<file path="src/rtl/io_bridge_pkg.sv">
// Shared types and default sizing for the peripheral-side CPU port bridge.
package io_bridge_pkg;

    localparam int unsigned DEFAULT_DATA_W     = 8;
    localparam int unsigned DEFAULT_FIFO_DEPTH = 4;

    // Interrupt handshake: request raised, then held in service while the CPU acks.
    typedef enum logic [1:0] {
        IDLE = 2'd0,
        REQ  = 2'd1,
        SERV = 2'd2
    } intr_state_e;

endpackage

</file>
<file path="src/rtl/io_out_fifo.sv">
// Output queue for CPU port writes. DEPTH == 1 collapses to a holding register;
// larger depths use a ring buffer whose pointers carry one extra wrap bit.
module io_out_fifo #(
    parameter int unsigned DATA_W = 8,
    parameter int unsigned DEPTH  = 4
) (
    input  logic              clk,
    input  logic              rst,
    input  logic              push,
    input  logic [DATA_W-1:0] push_data,
    input  logic              pop,
    output logic              full,
    output logic              empty,
    output logic [DATA_W-1:0] pop_data
);

    generate
        if (DEPTH == 1) begin : g_reg
            logic              valid_q, valid_d;
            logic [DATA_W-1:0] data_q, data_d;

            // A full register still accepts a write when it is drained in the same cycle.
            always_comb begin
                valid_d = valid_q;
                data_d  = data_q;
                if (pop && valid_q) begin
                    valid_d = 1'b0;
                end
                if (push && (!valid_q || pop)) begin
                    valid_d = 1'b1;
                    data_d  = push_data;
                end
            end

            // Holding register state.
            always_ff @(posedge clk) begin
                if (rst) begin
                    valid_q <= 1'b0;
                end else begin
                    valid_q <= valid_d;
                end
                data_q <= data_d;
            end

            assign full     = valid_q;
            assign empty    = ~valid_q;
            assign pop_data = data_q;
        end else begin : g_ring
            localparam int unsigned AW = $clog2(DEPTH);

            logic [DATA_W-1:0] mem_q [DEPTH];
            logic [DATA_W-1:0] mem_d [DEPTH];
            logic [AW:0]       wr_ptr_q, wr_ptr_d;
            logic [AW:0]       rd_ptr_q, rd_ptr_d;

            // Write into the slot being vacated is safe: the read uses the old contents.
            always_comb begin
                mem_d    = mem_q;
                wr_ptr_d = wr_ptr_q;
                rd_ptr_d = rd_ptr_q;
                if (push && (!full || pop)) begin
                    mem_d[wr_ptr_q[AW-1:0]] = push_data;
                    wr_ptr_d                = wr_ptr_q + (AW+1)'(1);
                end
                if (pop && !empty) begin
                    rd_ptr_d = rd_ptr_q + (AW+1)'(1);
                end
            end

            // Pointer and storage registers; storage needs no reset.
            always_ff @(posedge clk) begin
                if (rst) begin
                    wr_ptr_q <= '0;
                    rd_ptr_q <= '0;
                end else begin
                    wr_ptr_q <= wr_ptr_d;
                    rd_ptr_q <= rd_ptr_d;
                end
                mem_q <= mem_d;
            end

            assign empty    = (wr_ptr_q == rd_ptr_q);
            assign full     = (wr_ptr_q[AW] != rd_ptr_q[AW]) &&
                              (wr_ptr_q[AW-1:0] == rd_ptr_q[AW-1:0]);
            assign pop_data = mem_q[rd_ptr_q[AW-1:0]];
        end
    endgenerate

endmodule

</file>
<file path="src/rtl/io_intr_bridge.sv">
// Peripheral side of the CPU port interface: registered input port, edge-driven
// interrupt request with one-deep pending, and a queue draining CPU port writes.
// IO_OUT_FIFO_EN: queue is FIFO_DEPTH deep; otherwise a single holding register.
module io_intr_bridge
    import io_bridge_pkg::*;
#(
    parameter int unsigned DATA_W     = DEFAULT_DATA_W,
    parameter int unsigned FIFO_DEPTH = DEFAULT_FIFO_DEPTH
) (
    input  logic              clk,
    input  logic              rst,
    input  logic [DATA_W-1:0] cpu_o_port,
    input  logic              cpu_io_write,
    output logic [DATA_W-1:0] cpu_i_port,
    output logic              cpu_intr,
    input  logic              cpu_intr_ack,
    input  logic [DATA_W-1:0] ext_in,
    input  logic              ext_in_valid,
    input  logic              ext_irq,
    output logic [DATA_W-1:0] ext_out_data,
    output logic              ext_out_valid,
    input  logic              ext_out_ready,
    output logic              ovf_err
);

`ifdef IO_OUT_FIFO_EN
    localparam int unsigned Q_DEPTH = FIFO_DEPTH;
`else
    // FIFO_DEPTH has no effect in this build; referenced only to keep it consumed.
    localparam int unsigned Q_DEPTH = (FIFO_DEPTH != 0) ? 1 : 1;
`endif

    logic [DATA_W-1:0] cpu_i_port_q, cpu_i_port_d;
    logic              irq_q, irq_d;
    logic              pending_q, pending_d;
    logic              ovf_err_q, ovf_err_d;
    intr_state_e       state_q, state_d;
    logic              irq_rise;
    logic              q_full, q_empty, q_pop;

    assign irq_rise = ext_irq & ~irq_q;
    assign q_pop    = ~q_empty & ext_out_ready;

    // Input port capture, edge detector delay and sticky overflow.
    always_comb begin
        cpu_i_port_d = ext_in_valid ? ext_in : cpu_i_port_q;
        irq_d        = ext_irq;
        ovf_err_d    = ovf_err_q | (cpu_io_write & q_full & ~q_pop);
    end

    // Interrupt next-state; an edge while busy is remembered in pending, and
    // setting wins over the clear when both land in the same cycle.
    always_comb begin
        state_d   = state_q;
        pending_d = pending_q;
        unique case (state_q)
            IDLE: begin
                if (irq_rise || pending_q) begin
                    state_d   = REQ;
                    pending_d = 1'b0;
                end
            end
            REQ: begin
                if (cpu_intr_ack) begin
                    state_d = SERV;
                end
                if (irq_rise) begin
                    pending_d = 1'b1;
                end
            end
            SERV: begin
                if (!cpu_intr_ack) begin
                    if (pending_q) begin
                        state_d   = REQ;
                        pending_d = 1'b0;
                    end else begin
                        state_d = IDLE;
                    end
                end
                if (irq_rise) begin
                    pending_d = 1'b1;
                end
            end
            default: state_d = IDLE;
        endcase
    end

    // All top-level state registers.
    always_ff @(posedge clk) begin
        if (rst) begin
            cpu_i_port_q <= '0;
            irq_q        <= 1'b0;
            pending_q    <= 1'b0;
            ovf_err_q    <= 1'b0;
            state_q      <= IDLE;
        end else begin
            cpu_i_port_q <= cpu_i_port_d;
            irq_q        <= irq_d;
            pending_q    <= pending_d;
            ovf_err_q    <= ovf_err_d;
            state_q      <= state_d;
        end
    end

    io_out_fifo #(
        .DATA_W (DATA_W),
        .DEPTH  (Q_DEPTH)
    ) u_out_fifo (
        .clk       (clk),
        .rst       (rst),
        .push      (cpu_io_write),
        .push_data (cpu_o_port),
        .pop       (q_pop),
        .full      (q_full),
        .empty     (q_empty),
        .pop_data  (ext_out_data)
    );

    assign cpu_i_port    = cpu_i_port_q;
    assign cpu_intr      = (state_q == REQ);
    assign ext_out_valid = ~q_empty;
    assign ovf_err       = ovf_err_q;

endmodule

</file>
<file path="config.mk">
export PLATFORM = asap7
export DESIGN_NAME = io_intr_bridge
export DESIGN_NICKNAME = d
export VERILOG_FILES = /design/src/rtl/io_bridge_pkg.sv /design/src/rtl/io_out_fifo.sv /design/src/rtl/io_intr_bridge.sv
export SDC_FILE = /design/constraint.sdc
export NUM_CORES = 1
export LEC_CHECK = 0
export ABC_AREA = 0
export CORE_ASPECT_RATIO = 1.2
export CORE_MARGIN = 2.5
export CORE_UTILIZATION = 44
export CORNER = WC
export DETAILED_ROUTE_END_ITERATION = 10
export DONT_BUFFER_PORTS = 1
export PLACE_DENSITY_LB_ADDON = 0.05
export SLEW_MARGIN = 20
export SYNTH_ARGS = -nofsm -noshare
export SYNTH_HDL_FRONTEND = slang
export SYNTH_SLANG_ARGS = --single-unit
</file>
<file path="constraint.sdc">
# times in ps, capacitances in fF
create_clock -name clk -period 299 [get_ports clk]
set_clock_uncertainty 20 [all_clocks]
set_input_delay 59.8 -clock clk [delete_from_list [all_inputs] [get_ports clk]]
set_output_delay 59.8 -clock clk [all_outputs]
set_load 2 [all_outputs]
</file>
==> results of run 1 <==
[layout make-up]
type	count	area, um2	area share, %
inverter	30	1.33	7.99
sequential	22	6.42	38.6
multi-input combinational	51	5.03	30.3
clock buffer	3	0.219	1.32
tap	44	1.28	7.73
timing repair buffer	32	2.33	14.0
[state kept, by name, indices dropped and copies added, names as in the netlist]
| register | count |
|---|---|
| u_out_fifo.full | 1 |
| state_q | 2 |
| irq_q | 1 |
| ovf_err | 1 |
| pending_q | 1 |
| u_out_fifo.pop_data | 8 |
| cpu_i_port | 8 |
[cells in the final DEF (no fill, tap or decap), drive strengths merged]
cell / synthesis / layout
OA211: 11 / 11
NOR2: 9 / 9
AO21: 12 / 12
INV: 30 / 30
AOI211: 1 / 1
AND2: 4 / 4
DFFHQN: 22 / 22
BUF: 15 / 35
OA21: 4 / 5
NAND2: 9 / 9
[worst max path at each step]
| stage | start | endpoint | slack, ps | depth (start not counted) |
|---|---|---|---|---|
| floorplan | u_out_fifo.full | u_out_fifo.pop_data[5] | 26 | 5 |
| detailed placement | u_out_fifo.full | u_out_fifo.pop_data[5] | 29 | 3 |
| CTS | state_q[0] | cpu_intr | -2 | 2 |
| finish | state_q[0] | cpu_intr | 0.6 | 2 |
| global route | state_q[0] | cpu_intr | -10 | 2 |
| global placement | u_out_fifo.full | u_out_fifo.pop_data[6] | 34 | 3 |
[cells by family (layout without fill, tap and decap cells)]
logic type | after synthesis | in the layout | synth area share [%]
and+or+nand+nor | 22 | 22 | 13.6
buffers and inverters | 45 | 65 | 22.0
AOI/OAI and AO/OA | 28 | 29 | 20.3
DFF | 22 | 22 | 44.1
[power groups by stage]
stage,logic [mW],clock network [mW],registers [mW]
2_1_floorplan,0.0264,0,0.0808
4_1_cts,0.0289,0.0278,0.0784
5_1_grt,0.0318,0.0300,0.0788
6_report,0.0294,0.0271,0.0784
3_3_place_gp,0.0215,0,0.0812
3_5_place_dp,0.0216,0,0.0812
[through the flow]
step                      std cells  hold slack (ps)  setup WS [ps]
after floorplan                 117             32.8           25.6
after global placement          146             33.2           33.8
after detailed placement        146             33.6           29.0
after CTS                       178           0.0208          -1.86
after global routing            182             3.35          -9.92
final                           182             5.16          0.649
[layer usage]
metal,GRT usage [%],wire length [um],up-vias,part of all wire [%]
M1,-,-,390,-
M2,6.01,106,465,34
M3,5.69,123,58,39
M4,2.70,47,22,15
M5,2.53,39,2,12
M6,0,0,0,0
M7,0,0,-,0
[what timing repair did]
item | CTS | global route
gates resized for setup | 1 | 0
cloned | 0 | 1
pin swaps | 0 | 1
endpoints found under the hold margin | 21 | 3
setup endpoints to repair | 1 | 4
setup buffers | 2 | 1
hold buffers | 27 | 2
==> flow_summary.toml, run 1 <==
[timing]
timing.final.crit_share_pct = 99.8
clock.fmax_mhz = 3350
timing.final.setup_violations = 0
timing.final.max_slew_violations = 0
timing_worst_slew_pin_value_ps = 115
final_hold_violating_endpoints = 0
finalCriticalPeriod_ps = 298
worst_slew_margin_pct = 63.9
rsz0062_at_grt = "yes"
timing.setup.tns_ps = 0

[floorplanning]
dieArea_um2 = 116
die-width_um = 10.2
design.portCount = 42
initial_core_utilization_pct = 47.2
rows = 22
height_of_the_die_um = 11.3
core_um2 = 30.8

[finish]
drive_above_1_share_pct = 42.0
area_delta_synth_final_pct = 14.2
post-route-cell-area_um2 = 16.6
num-nets-final = 163
antenna_cells = 0
final_core_util_pct = 53.9
fillerInstances = 160

[routing]
detailedRoute.firstIterationViolations = 14
drcViolationCount = 0
firstDrtPassIters = 2
wire_per_inst_um = 1.74
antenna_left = 0
viasPerCell = 5.15
number_of_vias_after_detailed_routing = 937
wl_um = 316

[synthesis]
synth-warning-count = 1
synth_most_common_cell = "INVx1"
postSynthCellCount = 117
syn-cell-area_um2 = 14.5
synth_top_area_share_pct = 44.1
ys_async_sr_fraction_pct = 0
ys_seq_elements = 22
syn_avg_cell_area_um2 = 0.124
top_post_synthesis_cells_by_count = "INVx1, DFFHQNx1, OA211x2"
mappedNetlistNets = 140
synth_top_cells_by_area = "DFFHQNx1, INVx1, OA211x2"
post_synth_num_cell_types = 14
post-synth-top-area-cell = "DFFHQNx1"
most_common_flop_cell_mapped_by_yosys = "DFFHQNx1"
ys_seq_area_share_pct = 44.1

[critical_path]
critical-path-slowest-cell = "DFFHQNx1"
critPathArrivalTime_ps = 219
timing.critical_path.max_delay_family = "flip-flops"
crit_required_ps = 219
reg2reg_from = "u_out_fifo.full"
worstPathBufferInverterCount = 1
worstPathCellList = "INVx2, AND2x4"
setup.worst_path.start_class = "register"
regToRegEndpoint = "u_out_fifo.pop_data[7]"
worstSetupEndpointType = "output port"
r2r.worst_path.cells = 4
critical-path-max-stage-delay_ps = 97
crit_fanout = 2
ff2ff_setup_slack_ps = 23
worst-setup-path-type = "register to output port"

[power]
vdd_ir_max_uv = 4710
power_leakage_nw = 175
internal_power_mw = 0.0982
netSwitchingPower_mw = 0.0364
sequentialPowerShare_pct = 58.1
power_density_nw_per_um2 = 8120
total_power_mw = 0.135
part_of_the_power_in_the_clock_network_pct = 20.1
power_switching_share_pct = 27.0
p_comb_share_pct = 21.8

[clock_network]
cts_root_buffer = "BUFx2"
cts.clk_slew.worst_paths_ps = 51
cts_tree = "done"
tritoncts_num_sinks = 22
clk-insertion-delay-late_ps = 69
numCtsBuffers = 3
clock_tree.buffer_depth = 2
h-tree-depth = 1

[global_routing]
grt_pass1_wl_um = 481
maximum_number_of_pins_on_one_net_before_global_route_repair = 17
first_global_vias = 1001
grt_use_total_pct = 3.39
grt.overflow.total = 0

[placement]
globalplace.congestion = 0.469
place_hpwl_um = 224
post_place_instance_area_um2 = 13.9
port_buffers = 0

[worst_hold_path]
hold_class = "input pin to register"
timing.hold.worst_path_depth = 2
timing.hold.worst.start = "cpu_io_write"
hold_path_end = "u_out_fifo.pop_data[3]"

[run]
max_cap_violations = 0

[run_status]
run_status = "finished, final reports clean"
(Power assumes the default switching activity.)
==> run 2: changes to the inputs <==
CORE_UTILIZATION = 40   (was 44)
SYNTH_HIERARCHICAL = 1   (was default)
SYNTH_MINIMUM_KEEP_SIZE = 0   (was default)
clock period = 284 ps   (was 299 ps; I/O delays follow)
==> run 2 against run 1 <==
  * The flow now finishes with violations (setup timing)
  * Combinational power grew 8.8%
  * Utilization shrank 8.5 points
  * First-iteration DRC count grew to 3.6 times the previous value
  * Clock-buffer cell count grew 1
  * Critical path depth is the same
  * Clock power grew 31%
  * Register-to-register slack lost 25 ps
  * Sequential power grew 5.2%
  * Largest power group unchanged
  * Die area grew 8.1%
  * Critical endpoint unchanged
  * Flip-flop and latch count is the same
  * Wire length shrank 1.6%
==> flow_summary.toml, run 2 <==
[synthesis]
mappedNetlistNets = 145
synth-warning-count = 33
ys_seq_area_share_pct = 42.1
syn-cell-area_um2 = 15.3
top_post_synthesis_cells_by_count = "INVx1, DFFHQNx1, OA211x2"
ys_async_sr_fraction_pct = 0
ys_seq_elements = 22
synth_top_area_share_pct = 42.1
synth_top_cells_by_area = "DFFHQNx1, OA211x2, INVx1"
postSynthCellCount = 122
post_synth_num_cell_types = 18
syn_avg_cell_area_um2 = 0.125
post-synth-top-area-cell = "DFFHQNx1"
most_common_flop_cell_mapped_by_yosys = "DFFHQNx1"
synth_most_common_cell = "INVx1"

[clock_network]
tritoncts_num_sinks = 22
cts_root_buffer = "BUFx2"
h-tree-depth = 1
numCtsBuffers = 3
cts_tree = "done"
clock_tree.buffer_depth = 2
cts.clk_slew.worst_paths_ps = 63
clk-insertion-delay-late_ps = 71

[finish]
final-seq-area_um2 = 6.42
final_cell_count_no_fill = 174
multi_input_area_um2 = 5.45
most-common-layout-cells = "INVx1, DFFHQNx1, OA211x2, BUFx2, NAND2x1"
post-route-cell-area_um2 = 16.4
num-nets-final = 150
area_delta_synth_final_pct = 7.36
antenna_cells = 0
fillerInstances = 196
drive_above_1_share_pct = 46.8
most_common_library_cell_in_the_layout_ignoring_fill_and_taps = "INVx1"

[routing]
wire_per_inst_um = 1.79
number_of_vias_after_detailed_routing = 955
wl_um = 311
antenna_left = 0
firstDrtPassIters = 2
viasPerCell = 5.49
detailedRoute.firstIterationViolations = 50
drcViolationCount = 0

[critical_path]
r2r.worst_path.cells = 4
crit_required_ps = 207
worstPathBufferInverterCount = 1
crit_fanout = 2
critical-path-max-stage-delay_ps = 101
regToRegEndpoint = "u_out_fifo/pop_data[0]"
timing.critical_path.max_delay_family = "flip-flops"
critPathArrivalTime_ps = 230
worst-setup-path-type = "register to output port"
worstPathCellList = "INVx2, AND2x4"
setup.worst_path.start_class = "register"
worstSetupEndpointType = "output port"
critical-path-slowest-cell = "DFFHQNx1"
reg2reg_from = "u_out_fifo/full"
ff2ff_setup_slack_ps = -3

[timing]
finalCriticalPeriod_ps = 307
timing.setup.tns_ps = -44.3
timing.final.max_slew_violations = 0
rsz0062_at_grt = "yes"
final_hold_violating_endpoints = 0
worst_slew_margin_pct = 65.8
clock.fmax_mhz = 3260
setup_ws_ps = -22.7
timing_worst_slew_pin_value_ps = 109
timing.final.setup_violations = 5
timing.final.crit_share_pct = 108

[power]
sequentialPowerShare_pct = 55.0
p_comb_share_pct = 21.3
power_density_nw_per_um2 = 9160
vdd_ir_max_uv = 3430
part_of_the_power_in_the_clock_network_pct = 23.7
netSwitchingPower_mw = 0.0406
internal_power_mw = 0.109
power_leakage_nw = 177
power_switching_share_pct = 27.1

[worst_hold_path]
timing.hold.worst.start = "rst"
timing.hold.worst_path_depth = 2
hold_path_end = "ovf_err"
hold_class = "input pin to register"

[global_routing]
grt_use_total_pct = 3.06
first_global_vias = 915
grt_pass1_wl_um = 465
maximum_number_of_pins_on_one_net_before_global_route_repair = 17
grt.overflow.total = 0

[run_status]
failed_checks = "setup timing"
run_status = "complete, but fails checks"

[placement]
setup_slack_at_placement_ps = -3.02
port_buffers = 0
globalplace.congestion = 0.480
place_hpwl_um = 249
post_place_instance_area_um2 = 14.9
place_inst = 157

[floorplanning]
rows = 24
height_of_the_die_um = 11.8
die-width_um = 10.6
initial_core_utilization_pct = 42.3
design.portCount = 42
core_um2 = 36.0
dieArea_um2 = 125

[run]
max_cap_violations = 0
==> run 2: changes by cell type after synthesis, sizes merged <==
| cell | previous run | this run |
|---|---|---|
| OAI21 | 0 | 1 |
| NOR2 | 9 | 1 |
| INV | 30 | 33 |
| AO21 | 12 | 11 |
| BUF | 15 | 16 |
| OA211 | 11 | 20 |
==> run 2: how the worst max path moves through the flow <==
| stage | startpoint | end | slack (ps) | cells past startpoint |
|---|---|---|---|---|
| after floorplan | u_out_fifo/full | u_out_fifo/pop_data[0] | -25 | 5 |
| after global placement | u_out_fifo/full | u_out_fifo/pop_data[6] | 2 | 4 |
| after detailed placement | u_out_fifo/full | u_out_fifo/pop_data[0] | -3 | 4 |
| after CTS | state_q[0] | cpu_intr | -18 | 2 |
| after global routing | state_q[0] | cpu_intr | -30 | 2 |
| final | state_q[0] | cpu_intr | -23 | 2 |
==> run 2: per-layer routing <==
layer | vias up | track usage [%] | wire length (um)
M3 | 62 | 4.93 | 117
M6 | 0 | 0 | 0
M4 | 22 | 2.75 | 55
M5 | 0 | 2.10 | 31
M7 | - | 0 | 0
M2 | 489 | 5.57 | 107
M1 | 382 | - | -
==> run 2: timing repair <==
| action | in CTS | in global routing |
|---|---|---|
| gates cloned | 0 | 0 |
| pin swaps | 1 | 0 |
| gates resized for setup | 5 | 0 |
| endpoints found under the hold margin | 20 | 1 |
| hold buffers | 10 | 1 |
| setup buffers | 2 | 0 |
| setup endpoints to repair | 10 | 10 |
==> run 2: cell families (layout without fill, tap and decap cells) <==
| kind of cell | after synthesis | in the layout | synth area share, % |
|---|---|---|---|
| DFF | 22 | 22 | 42.1 |
| and+or+nand+nor | 14 | 14 | 8.03 |
| buffers and inverters | 49 | 53 | 22.9 |
| AOI/OAI and AO/OA | 37 | 37 | 27.0 |
==> run 2: power by group through the flow <==
stage	Clock [mW]	Combinational, mW	Sequential, mW
2_1_floorplan	0	0.0313	0.0854
4_1_cts	0.0362	0.0324	0.0825
3_5_place_dp	0	0.0272	0.0855
5_1_grt	0.0378	0.0343	0.0829
6_report	0.0355	0.0320	0.0825
3_3_place_gp	0	0.0270	0.0855
==> run 2: area by class of cell <==
cell class	instances	area share [%]
Clock buffer	4	2.05
Timing Repair Buffer	16	7.66
Inverter	33	9.26
Multi-Input combinational cell	51	33.3
Tap cell	48	8.55
Sequential cell	22	39.2
==> run 2: stage by stage <==
stage               hold slack (ps)  utilization, %  power, mW
floorplan                      29.8               -      0.117
global placement               30.6            41.3      0.113
detailed placement             31.0            41.3      0.113
CTS                            2.01            45.2      0.151
global route                   2.71            45.4      0.155
finish                         4.03            45.4      0.150
